===== config.mk =====
export PLATFORM = asap7
export DESIGN_NAME = csp_sync_sink
export DESIGN_NICKNAME = d
export VERILOG_FILES = /design/src/rtl/csp_sync_sink.sv
export SDC_FILE = /design/constraint.sdc
export NUM_CORES = 1
export LEC_CHECK = 0
export ABC_AREA = 1
export BUFFER_PORTS_ARGS = -buffer_cell BUFx2_ASAP7_75t_R
export CORE_MARGIN = 1
export CORE_UTILIZATION = 50
export CORNER = WC
export DETAILED_ROUTE_END_ITERATION = 7
export PLACE_DENSITY = 0.71
export SETUP_SLACK_MARGIN = 30.0
export SKIP_CTS_REPAIR_TIMING = 1
export SLEW_MARGIN = 20
export SYNTH_ARGS = -nofsm -noshare
export SYNTH_HDL_FRONTEND = slang
export SYNTH_SLANG_ARGS = --single-unit

===== constraint.sdc =====
# times in ps, capacitances in fF
create_clock -name clk -period 860 [get_ports clk]
set_clock_uncertainty 5 [all_clocks]
set_input_delay 86 -clock clk [delete_from_list [all_inputs] [get_ports clk]]
set_output_delay 86 -clock clk [all_outputs]
set_load 1 [all_outputs]

===== src/rtl/csp_sync_sink.sv =====
// csp_sync_sink: clocked receiver for a 4-phase bundled-data channel; stores tokens in a FIFO.
// Latency: l_req rise -> l_ack/FIFO write after SYNC_STAGES+1 edges; l_req fall -> l_ack fall after SYNC_STAGES+1 edges.
// Backpressure: when the FIFO is full l_ack is withheld, stalling the sender; output is valid/ready.
//
// Ports:
//   clk, rst_n            single clock (rising edge), async active-low reset
//   l_req, l_data, l_ack  4-phase channel; l_req is asynchronous, l_ack is a flop
//   out_valid/out_ready   stream handshake for the registered FIFO head out_data
//   count                 FIFO occupancy
//   rx_count              total accepted tokens, wraps at 16 bits
module csp_sync_sink #(
  parameter int WIDTH       = 8,
  parameter int DEPTH       = 4,
  parameter int SYNC_STAGES = 2
) (
  input  logic                       clk,
  input  logic                       rst_n,
  input  logic                       l_req,
  input  logic [WIDTH-1:0]           l_data,
  output logic                       l_ack,
  output logic                       out_valid,
  input  logic                       out_ready,
  output logic [WIDTH-1:0]           out_data,
  output logic [$clog2(DEPTH+1)-1:0] count,
  output logic [15:0]                rx_count
);

  localparam int CW = $clog2(DEPTH + 1);
  localparam int PW = $clog2(DEPTH);
  localparam logic [CW-1:0] DEPTH_C = CW'(DEPTH);

  typedef enum logic [1:0] {
    ST_IDLE     = 2'd0,
    ST_CAPTURE  = 2'd1,
    ST_WAIT_LOW = 2'd2
  } state_t;

  // Request synchronizer; only req_s is ever looked at.
  logic [SYNC_STAGES-1:0] sync_q;
  logic                   req_s;

  state_t                 state_q;
  logic                   l_ack_q;

  logic [WIDTH-1:0]       mem_q [DEPTH];
  logic [PW-1:0]          wr_ptr_q, wr_ptr_d;
  logic [PW-1:0]          rd_ptr_q, rd_ptr_d;
  logic [CW-1:0]          count_q, count_d;
  logic [CW-1:0]          left_after_rd;
  logic                   out_valid_q, out_valid_d;
  logic [WIDTH-1:0]       out_data_q, out_data_d;
  logic [15:0]            rx_count_q;

  logic                   wr_en;
  logic                   rd_en;

  assign req_s = sync_q[SYNC_STAGES-1];

  always_ff @(posedge clk or negedge rst_n) begin
    if (!rst_n) begin
      sync_q <= '0;
    end else begin
      sync_q <= {sync_q[SYNC_STAGES-2:0], l_req};
    end
  end

  // The full test uses pre-edge occupancy: a read on the same edge does not
  // make room for this edge's capture.
  assign wr_en = (state_q == ST_IDLE) && req_s && (count_q != DEPTH_C);
  assign rd_en = out_valid_q && out_ready;

  // Handshake FSM; l_ack is a registered output of it.
  always_ff @(posedge clk or negedge rst_n) begin
    if (!rst_n) begin
      state_q <= ST_IDLE;
      l_ack_q <= 1'b0;
    end else begin
      case (state_q)
        ST_IDLE: begin
          if (wr_en) begin
            state_q <= ST_CAPTURE;
            l_ack_q <= 1'b1;
          end
        end
        ST_CAPTURE: begin
          state_q <= ST_WAIT_LOW;
          l_ack_q <= 1'b1;
        end
        ST_WAIT_LOW: begin
          if (!req_s) begin
            state_q <= ST_IDLE;
            l_ack_q <= 1'b0;
          end
        end
        default: begin
          state_q <= ST_IDLE;
          l_ack_q <= 1'b0;
        end
      endcase
    end
  end

  // Next FIFO state and the new registered head.
  always_comb begin
    wr_ptr_d      = wr_ptr_q + PW'(wr_en);
    rd_ptr_d      = rd_ptr_q + PW'(rd_en);
    count_d       = count_q + CW'(wr_en) - CW'(rd_en);
    left_after_rd = count_q - CW'(rd_en);
    out_valid_d   = (count_d != '0);
    out_data_d    = out_data_q;
    if (count_d != '0) begin
      // When nothing older remains, the head is the token written on this
      // very edge, which is not yet in mem_q.
      if (wr_en && (left_after_rd == '0)) begin
        out_data_d = l_data;
      end else begin
        out_data_d = mem_q[rd_ptr_d];
      end
    end
  end

  always_ff @(posedge clk or negedge rst_n) begin
    if (!rst_n) begin
      for (int i = 0; i < DEPTH; i++) begin
        mem_q[i] <= '0;
      end
      wr_ptr_q    <= '0;
      rd_ptr_q    <= '0;
      count_q     <= '0;
      out_valid_q <= 1'b0;
      out_data_q  <= '0;
      rx_count_q  <= '0;
    end else begin
      if (wr_en) begin
        mem_q[wr_ptr_q] <= l_data;
        rx_count_q      <= rx_count_q + 16'd1;
      end
      wr_ptr_q    <= wr_ptr_d;
      rd_ptr_q    <= rd_ptr_d;
      count_q     <= count_d;
      out_valid_q <= out_valid_d;
      out_data_q  <= out_data_d;
    end
  end

  assign l_ack     = l_ack_q;
  assign out_valid = out_valid_q;
  assign out_data  = out_data_q;
  assign count     = count_q;
  assign rx_count  = rx_count_q;

endmodule


===== asap7_excerpts/config.mk =====
# Some lines of asap7/config.mk
# The design's config.mk overrides what is set with ?=.
export DONT_USE_CELLS          = *x1p*_ASAP7* *xp*_ASAP7*
export DONT_USE_CELLS          += SDF* ICG*
export IO_PLACER_H             ?= M4
export IO_PLACER_V             ?= M5
export MIN_ROUTING_LAYER       ?= M2
export MIN_CLK_ROUTING_LAYER   ?= M4
export MAX_ROUTING_LAYER       ?= M7

===== asap7_excerpts/tech.lef =====
# Some lines of asap7/lef/asap7_tech_1x_201209.lef
LAYER M1
  TYPE ROUTING ;
  DIRECTION VERTICAL ;
  PITCH 0.036 ;
  WIDTH 0.018 ;
END M1
LAYER M2
  TYPE ROUTING ;
  DIRECTION HORIZONTAL ;
  WIDTH 0.018 ;
  PITCH 0.045 0.036 ;
END M2
LAYER M3
  TYPE ROUTING ;
  DIRECTION VERTICAL ;
  PITCH 0.036 ;
  WIDTH 0.018 ;
END M3
LAYER M4
  TYPE ROUTING ;
  DIRECTION HORIZONTAL ;
  PITCH 0.048 ;
  WIDTH 0.024 ;
END M4
LAYER M5
  TYPE ROUTING ;
  DIRECTION VERTICAL ;
  PITCH 0.048 ;
  WIDTH 0.024 ;
END M5
LAYER M6
  TYPE ROUTING ;
  DIRECTION HORIZONTAL ;
  PITCH 0.064 ;
  WIDTH 0.032 ;
END M6
LAYER M7
  TYPE ROUTING ;
  DIRECTION VERTICAL ;
  PITCH 0.064 ;
  WIDTH 0.032 ;
  TYPE ROUTING ;
  DIRECTION VERTICAL ;
END M7
# Some lines of asap7/lef/asap7sc7p5t_28_R_1x_220121a.lef
SITE asap7sc7p5t
  CLASS CORE ;
  SIZE 0.054 BY 0.270 ;
END asap7sc7p5t

===== asap7_excerpts/setRC.tcl =====
# Some lines of asap7/setRC.tcl
# kohm/um and fF/um, for estimates until the routed wires are extracted.
set_layer_rc -layer M2 -resistance 4.62311E-02 -capacitance 1.84542E-01
set_layer_rc -layer M3 -resistance 3.63251E-02 -capacitance 1.53955E-01
set_layer_rc -layer M4 -resistance 2.03083E-02 -capacitance 1.89434E-01
set_layer_rc -layer M5 -resistance 1.93005E-02 -capacitance 1.71593E-01
set_layer_rc -layer M6 -resistance 1.18619E-02 -capacitance 1.76146E-01
set_layer_rc -layer M7 -resistance 1.25311E-02 -capacitance 1.47030E-01
set_wire_rc -signal -resistance 3.23151E-02 -capacitance 1.73323E-01
set_wire_rc -clock -resistance 5.13971E-02 -capacitance 1.44549E-01

===== asap7_excerpts/cells.lib =====
/* An excerpt, not the whole library; the values are those that the flow read. It holds, for a
   selection of cell families, the type with the most instances after synthesis. It also covers part
   of the worst setup path after synthesis. Some of that path's arcs have their delay table, in
   full. The other tables are samples, cut to their first index points. Units and nominal
   conditions, the same in each file, are given once. Other cells, attributes and tables are
   omitted. */
/* asap7/lib/NLDM/asap7sc7p5t_INVBUF_RVT_SS_nldm_220122.lib.gz */
library (asap7sc7p5t_INVBUF_RVT_SS_nldm_211120) {
  delay_model : table_lookup;
  capacitive_load_unit (1,ff);
  leakage_power_unit : "1pW";
  time_unit : "1ps";
  voltage_unit : "1V";
  nom_temperature : 100;
  nom_voltage : 0.63;
  operating_conditions (PVT_0P63V_100C) {
    process : 1;
    temperature : 100;
    voltage : 0.63;
  }
  lu_table_template (delay_template_7x7_x1) {
    variable_1 : input_net_transition;
    variable_2 : total_output_net_capacitance;
  }
  cell (INVx1_ASAP7_75t_R) {
    area : 0.04374;
    leakage_power () {
      value : 707.158;
    }
    pin (Y) {
      direction : output;
      function : "!A";
    }
    pin (A) {
      direction : input;
      capacitance : 0.578766;
    }
  }
  cell (INVx3_ASAP7_75t_R) {
    area : 0.0729;
    pin (Y) {
      direction : output;
      function : "!A";
      timing () {
        related_pin : "A";
        timing_sense : negative_unate;
        timing_type : combinational;
        cell_rise (delay_template_7x7_x1) {
          index_1 ("5, 10, 20, 40, 80, 160, 320");
          index_2 ("1.44, 2.88, 5.76, 11.52, 23.04, 46.08, 92.16");
          values ( \
            "7.89883, 11.0951, 17.2875, 29.6614, 54.2702, 103.538, 201.881", \
            "9.6285, 12.7958, 19.0848, 31.4124, 56.0521, 105.197, 203.59", \
            "12.6526, 16.4988, 22.6516, 35.0887, 59.7013, 108.839, 207.188", \
            "16.6741, 22.0196, 30.0672, 42.6919, 67.225, 116.441, 214.339", \
            "21.7425, 29.1648, 40.5314, 56.9898, 82.3563, 130.745, 229.26", \
            "28.1855, 38.4913, 54.226, 77.2966, 110.864, 160.448, 259.1", \
            "36.462, 50.1739, 71.7124, 103.946, 150.707, 218.588, 320.473" \
          );
        }
      }
    }
    pin (A) {
      direction : input;
      capacitance : 1.64217;
    }
  }
}
/* asap7/lib/NLDM/asap7sc7p5t_SEQ_RVT_SS_nldm_220123.lib */
library (asap7sc7p5t_SEQ_RVT_SS_nldm_220123) {
  power_lut_template (passive_power_template_7x1) {
    variable_1 : input_transition_time;
  }
  cell (DFFASRHQNx1_ASAP7_75t_R) {
    area : 0.37908;
    leakage_power () {
      value : 4004.39;
    }
    pin (QN) {
      direction : output;
      function : "IQN";
    }
    pin (CLK) {
      direction : input;
      capacitance : 0.433982;
      internal_power () {
        when : "(!D * !RESETN * !SETN * !QN)";
        rise_power (passive_power_template_7x1) {
          index_1 ("5, 10");
          values ( \
            "0.212268, 0.210696" \
          );
        }
      }
    }
    pin (D) {
      direction : input;
      capacitance : 0.527811;
    }
    pin (RESETN) {
      direction : input;
      capacitance : 0.704025;
    }
    pin (SETN) {
      direction : input;
      capacitance : 1.02641;
    }
    ff (IQN,IQNN) {
      clear : "!SETN";
      clocked_on : "CLK";
      next_state : "!D";
      preset : "!RESETN";
    }
  }
}
/* asap7/lib/NLDM/asap7sc7p5t_SIMPLE_RVT_SS_nldm_211120.lib.gz */
library (asap7sc7p5t_SIMPLE_RVT_SS_nldm_211120) {
  lu_table_template (delay_template_7x7_x1) {
    variable_1 : input_net_transition;
    variable_2 : total_output_net_capacitance;
  }
  cell (NAND2x2_ASAP7_75t_R) {
    area : 0.1458;
    pin (Y) {
      direction : output;
      function : "(!A) + (!B)";
      timing () {
        related_pin : "B";
        timing_sense : negative_unate;
        timing_type : combinational;
        cell_rise (delay_template_7x7_x1) {
          index_1 ("5, 10, 20, 40, 80, 160, 320");
          index_2 ("1.44, 2.88, 5.76, 11.52, 23.04, 46.08, 92.16");
          values ( \
            "12.5531, 17.464, 26.9056, 45.491, 82.4488, 156.264, 303.832", \
            "14.2328, 19.1879, 28.5666, 47.2106, 84.1938, 158.037, 305.62", \
            "17.7064, 22.496, 32.0957, 50.7864, 87.796, 161.614, 309.143", \
            "23.2688, 29.5775, 39.4848, 58.0699, 95.0399, 168.9, 316.62", \
            "31.0298, 39.5017, 52.8463, 73.075, 109.878, 183.916, 331.318", \
            "41.5587, 53.3511, 71.7059, 99.4374, 140.659, 214.052, 361.348", \
            "56.8336, 72.1431, 97.1598, 135.037, 192.07, 276.073, 422.826" \
          );
        }
      }
    }
    pin (A) {
      direction : input;
      capacitance : 1.79122;
    }
    pin (B) {
      direction : input;
      capacitance : 1.91095;
    }
  }
  cell (NOR2x1_ASAP7_75t_R) {
    area : 0.08748;
    leakage_power () {
      value : 1352.53;
    }
    pin (Y) {
      direction : output;
      function : "(!A * !B)";
      timing () {
        related_pin : "B";
        timing_sense : negative_unate;
        timing_type : combinational;
        cell_fall (delay_template_7x7_x1) {
          index_1 ("5, 10, 20, 40, 80, 160, 320");
          index_2 ("0.72, 1.44, 2.88, 5.76, 11.52, 23.04, 46.08");
          values ( \
            "10.1934, 13.9223, 20.9734, 34.9962, 62.8774, 118.555, 229.875", \
            "11.8605, 15.5936, 22.746, 36.7519, 64.6009, 120.45, 231.687", \
            "15.4593, 19.281, 26.4083, 40.5106, 68.3756, 124.102, 235.211", \
            "20.5977, 25.8017, 33.9297, 48.0459, 75.9674, 131.651, 242.712", \
            "27.8939, 35.2207, 46.3748, 63.4005, 91.3216, 146.939, 257.706", \
            "38.4387, 48.4326, 64.1508, 87.6635, 122.453, 178.686, 287.481", \
            "53.7454, 67.3051, 89.0294, 120.683, 169.392, 239.551, 352.34" \
          );
        }
      }
    }
    pin (A) {
      direction : input;
      capacitance : 0.940205;
    }
    pin (B) {
      direction : input;
      capacitance : 0.955654;
    }
  }
}

# == Use of the excerpt's cells after synthesis ==
# synth_cells_by_type
cell_type,count,area_um2
DFFASRHQNx1,69,26.157
INVx1,62,2.712
NOR2x1,61,5.336
NAND2x2,4,0.583
INVx3,2,0.146
types not in the excerpt (24),169,19.362
all cells,367,54.296

# == Cell delays on the worst setup path before layout ==
# Ideal clock, no wire load.
# synth_path_start
kind,register to register
launch_clock_arrival_ps,0.0
# synth_arcs
cell_type,arc,edge_in_out,in_slew_ps,fanout,load_cap_fF,cell_delay_ps,out_arrival_ps
DFFASRHQNx1,CLK to QN,rise to fall,0.0,3,3.02,103.1,103.1
INVx3,A to Y,fall to rise,61.5,2,1.55,19.9,122.9
AND3x1,A to Y,rise to rise,24.0,1,1.11,40.7,163.7
INVx2,A to Y,rise to fall,27.0,3,2.92,19.0,182.7
NAND2x2,B to Y,fall to rise,20.2,9,8.05,39.6,222.3
BUFx2,A to Y,rise to rise,68.8,10,8.49,68.1,290.3
INVx1,A to Y,rise to fall,66.1,3,1.97,33.2,323.5
NAND2x1,B to Y,fall to rise,35.4,1,0.89,23.2,346.7
AOI21x1,A2 to Y,rise to fall,32.4,1,1.40,20.6,367.3
FAx1,CI to CON,fall to rise,30.0,1,0.90,37.5,404.8
FAx1,CON to SN,rise to fall,67.5,1,0.58,28.0,432.8
INVx1,A to Y,fall to rise,44.7,2,1.44,27.9,460.7
NOR2x1,A to Y,rise to fall,32.8,1,1.73,27.2,487.9
NAND2x2,A to Y,fall to rise,28.9,10,11.40,56.1,544.0
NOR2x1,B to Y,rise to fall,92.3,1,1.06,33.2,577.2
AOI21x1,B to Y,fall to rise,33.1,1,0.53,21.3,598.4
# synth_path_end
arrival_ps,598.4
required_time_ps,817.6
slack_ps,219.2

==> flow_summary.yaml <==
synth:
  synth_cell_types: 29
  synth-compound-area-share_pct: 16.54
  syn-instance-count: 367
  synth-main-ff-cell: "DFFASRHQNx1_ASAP7_75t_R"
  synth-seq-area-share_pct: 48.17
  synth_seq_cells: 69
  synthAdderAreaFrac_pct: 0.3759
  syn-mean-instance-area_um2: 0.1479
  netlist_area_um2: 54.30
  synth_xor_area_share_pct: 6.821
  yosys.area_share.simple_pct: 20.57
  dominant_combinational_cell_family_by_area_after_synthesis: "simple AND/OR/NAND/NOR gates"
  warnings_from_yosys: 1
  synthArstFlopShare_pct: 100.0
die:
  dieHeight_um: 12.42
  io-pin-count: 41
  die-width_um: 12.42
  initial_core_utilization_pct: 51.04
  num_rows: 38
  design.die.area_um2: 154.3
  core_region_area_um2: 106.4
timing:
  final_max_slew_viol_count: 0
  final_hold_viol_count: 0
  rsz0062_at_grt: "no"
  setup_tns_ps: 0
  final_period_demand_of_the_worst_path_ps: 679.5
  fmaxAchievable_mhz: 1472
  relSlewSlack_pct: 26.40
  final.period_utilization_pct: 79.01
  setup_viol_count_final: 0
  slew_at_the_pin_closest_to_its_max_slew_limit_ps: 235.5
setup_path:
  crit_path_max_incr_delay_ps: 116
  critical_path.top_delay_family: "simple AND/OR/NAND/NOR gates"
  criticalPathCategory: "flop to flop"
  setup.reg_to_reg.worst_slack_ps: 181
  crit_path_arrival_time_ps: 743
  cp_num_buf_inv: 2
  setup.worst_path.end_class: "flop"
  crit_path_cell_trace: "AND3x1 > NAND2x2 > INVx1 > NAND2x1 > AOI21x1 > FAx1 > INVx1 > NOR2x1 > NAND2x2 > NOR2x1 > AOI21x1"
  cpMaxStageDelayCell: "DFFASRHQNx1_ASAP7_75t_R"
  worst_setup_path_start_kind: "flop"
  crit_fanout: 18
  cp_data_required_time_ps: 924
cts:
  tritoncts: "done"
  clock_tree_buf_depth: 2
  clock_sink_count: 69
  clk-insertion-delay-late_ps: 98
  clk_transition_reported_paths_ps: 50
  cts_buffers: 9
  cts_root_buf: "BUFx2_ASAP7_75t_R"
  cts-htree-levels: 3
cells_and_area:
  area.sequential_um2: 26.16
  post_route_cells_drive_above_1_share_pct: 23.24
  final_cell_mix: "69 x DFFASRHQNx1_ASAP7_75t_R, 69 x TIEHIx1_ASAP7_75t_R, 62 x INVx1_ASAP7_75t_R"
  fillerInstances: 611
  antenna_cells_inserted: 0
  synthToLayoutAreaGrowth_pct: 16.62
  nNetsFinal: 490
  multiInputGateArea_um2: 24.06
route:
  post_drt_antenna_nets: 0
  wire_length_on_m2_um: 349
  vias_per_cell: 6.036
  drc: 0
  wl_per_cell_um: 1.686
  dr_total_vias: 3368
  dr.first_iter.drc_count: 112
  routed_wirelength_um: 941
  detailroute.wirelength.m4_um: 72
  route.m3.wl_um: 495
  route.top_layer_used: "M5"
  drtPass1Iterations: 3
global_route:
  first_global_vias: 3217
  grt_start_max_net_pins: 41
  grt_remaining_overflow: 0
  gr-usage-all-layers_pct: 8.069
  first_pass_grt_wire_length_mm: 1.549
run:
  cap_violations: 0
power:
  vdd_ir_drop_max_mv: 2.428
  total_power_after_layout_mw: 0.3917
  power_leakage_nw: 543.5
  power_density_mw_per_mm2: 6186
placed_design:
  buffer_ports.inserted: 40
  dpl.hpwl_um: 694.9
  gp_routability_congestion: 0.5362
outcome:
  status: "finished clean"
hold_path:
  hp-class: "input port to async pin"
## layout make-up
| class | instances | area share, % |
|---|---|---|
| flip-flops and latches | 69 | 41.31 |
| multi-input cells | 218 | 37.99 |
| repair buffers | 43 | 4.974 |
| inverters | 67 | 4.881 |
| tie cells | 69 | 4.766 |
| well taps | 76 | 3.500 |
| clock buffers | 14 | 2.349 |
| clock inverters | 2 | 0.2303 |
## flip-flops by register name (all words and copies together) (netlist names)
register   flops
out_valid      1
out_data       8
rd_ptr_q       2
wr_ptr_q       2
mem_q         32
count          3
sync_q         2
l_ack          1
rx_count      16
state_q        2
## metal layers
metal,global-route usage (%),vias up
M1,-,1295
M7,0,-
M2,17.70,1916
M3,16.28,127
M5,2.776,0
M6,0,0
M4,2.947,30
## through the flow
| step | instances | cell area [µm²] | hold slack [ps] | worst slack (ps) | util [%] |
|---|---|---|---|---|---|
| 4_1_cts | 556 | 63.18 | -24.48 | 185.2 | 59.39 |
| 5_1_grt | 558 | 63.32 | 1.607 | 146.5 | 59.53 |
| 3_3_place_gp | 540 | 61.54 | 63.03 | 206.6 | 57.85 |
| 2_1_floorplan | 435 | 57.27 | 52.75 | 219.2 | - |
| 6_report | 558 | 63.32 | 5.147 | 180.5 | 59.53 |
| 3_5_place_dp | 540 | 61.54 | 63.17 | 186.8 | 57.85 |
## power breakdown
part | switching, mW | internal (mW) | total [mW] | leakage (nW)
Clock | 0.0256 | 0.0236 | 0.0492 | 26.6
Combinational | 0.117 | 0.0851 | 0.203 | 353
Sequential | 0.0207 | 0.119 | 0.140 | 163
## cells in the mapped netlist (2+ instances only)
cell type | instances | area, µm²
AND4x1_ASAP7_75t_R | 8 | 0.8165
NAND2x1_ASAP7_75t_R | 26 | 2.274
OA21x2_ASAP7_75t_R | 16 | 1.633
AND3x1_ASAP7_75t_R | 5 | 0.4374
INVx2_ASAP7_75t_R | 2 | 0.1166
AO21x1_ASAP7_75t_R | 20 | 1.750
OAI21x1_ASAP7_75t_R | 11 | 1.283
BUFx2_ASAP7_75t_R | 9 | 0.6561
INVx1_ASAP7_75t_R | 62 | 2.712
AOI21x1_ASAP7_75t_R | 12 | 1.400
AND2x2_ASAP7_75t_R | 4 | 0.3499
NOR3x1_ASAP7_75t_R | 2 | 0.3208
DFFASRHQNx1_ASAP7_75t_R | 69 | 26.16
BUFx3_ASAP7_75t_R | 2 | 0.1750
AOI211x1_ASAP7_75t_R | 16 | 2.799
INVx3_ASAP7_75t_R | 2 | 0.1458
OR3x1_ASAP7_75t_R | 3 | 0.2624
NAND3x1_ASAP7_75t_R | 4 | 0.6415
NOR2x1_ASAP7_75t_R | 61 | 5.336
NAND2x2_ASAP7_75t_R | 4 | 0.5832
XOR2x2_ASAP7_75t_R | 21 | 3.368
## worst paths after layout
check                              endpoint  startpoint  cells past startpoint
worst max-delay path            out_data[2]  state_q[1]                     11
worst min-delay path              mem_q[10]       rst_n                      1
worst max register to register  out_data[2]  state_q[1]                     11
worst min register to register    sync_q[1]   sync_q[0]                      1
max in group asynchronous        state_q[0]       rst_n                      2
min in group clk                  mem_q[30]   l_data[6]                      2
## logic make-up after synthesis
| family | count (synthesis) |
|---|---|
| XOR/XNOR | 23 |
| AND/OR/NAND/NOR | 118 |
| adder cells (fa/ha/maj) | 1 |
| buffers and inverters | 79 |
| other | 1 |
| flip-flops | 69 |
| AO/OA/AOI/OAI | 76 |
## worst register-to-register path: cells and delay by family (launching register included)
kind / cells / stage delay (ps)
DFF: 1 / 116
buffers and inverters: 2 / 88
and+or+nand+nor: 6 / 329
adders and majority gates: 1 / 70
AOI/OAI and AO/OA: 2 / 47
No activity file was read; power rests on OpenSTA's default activity.
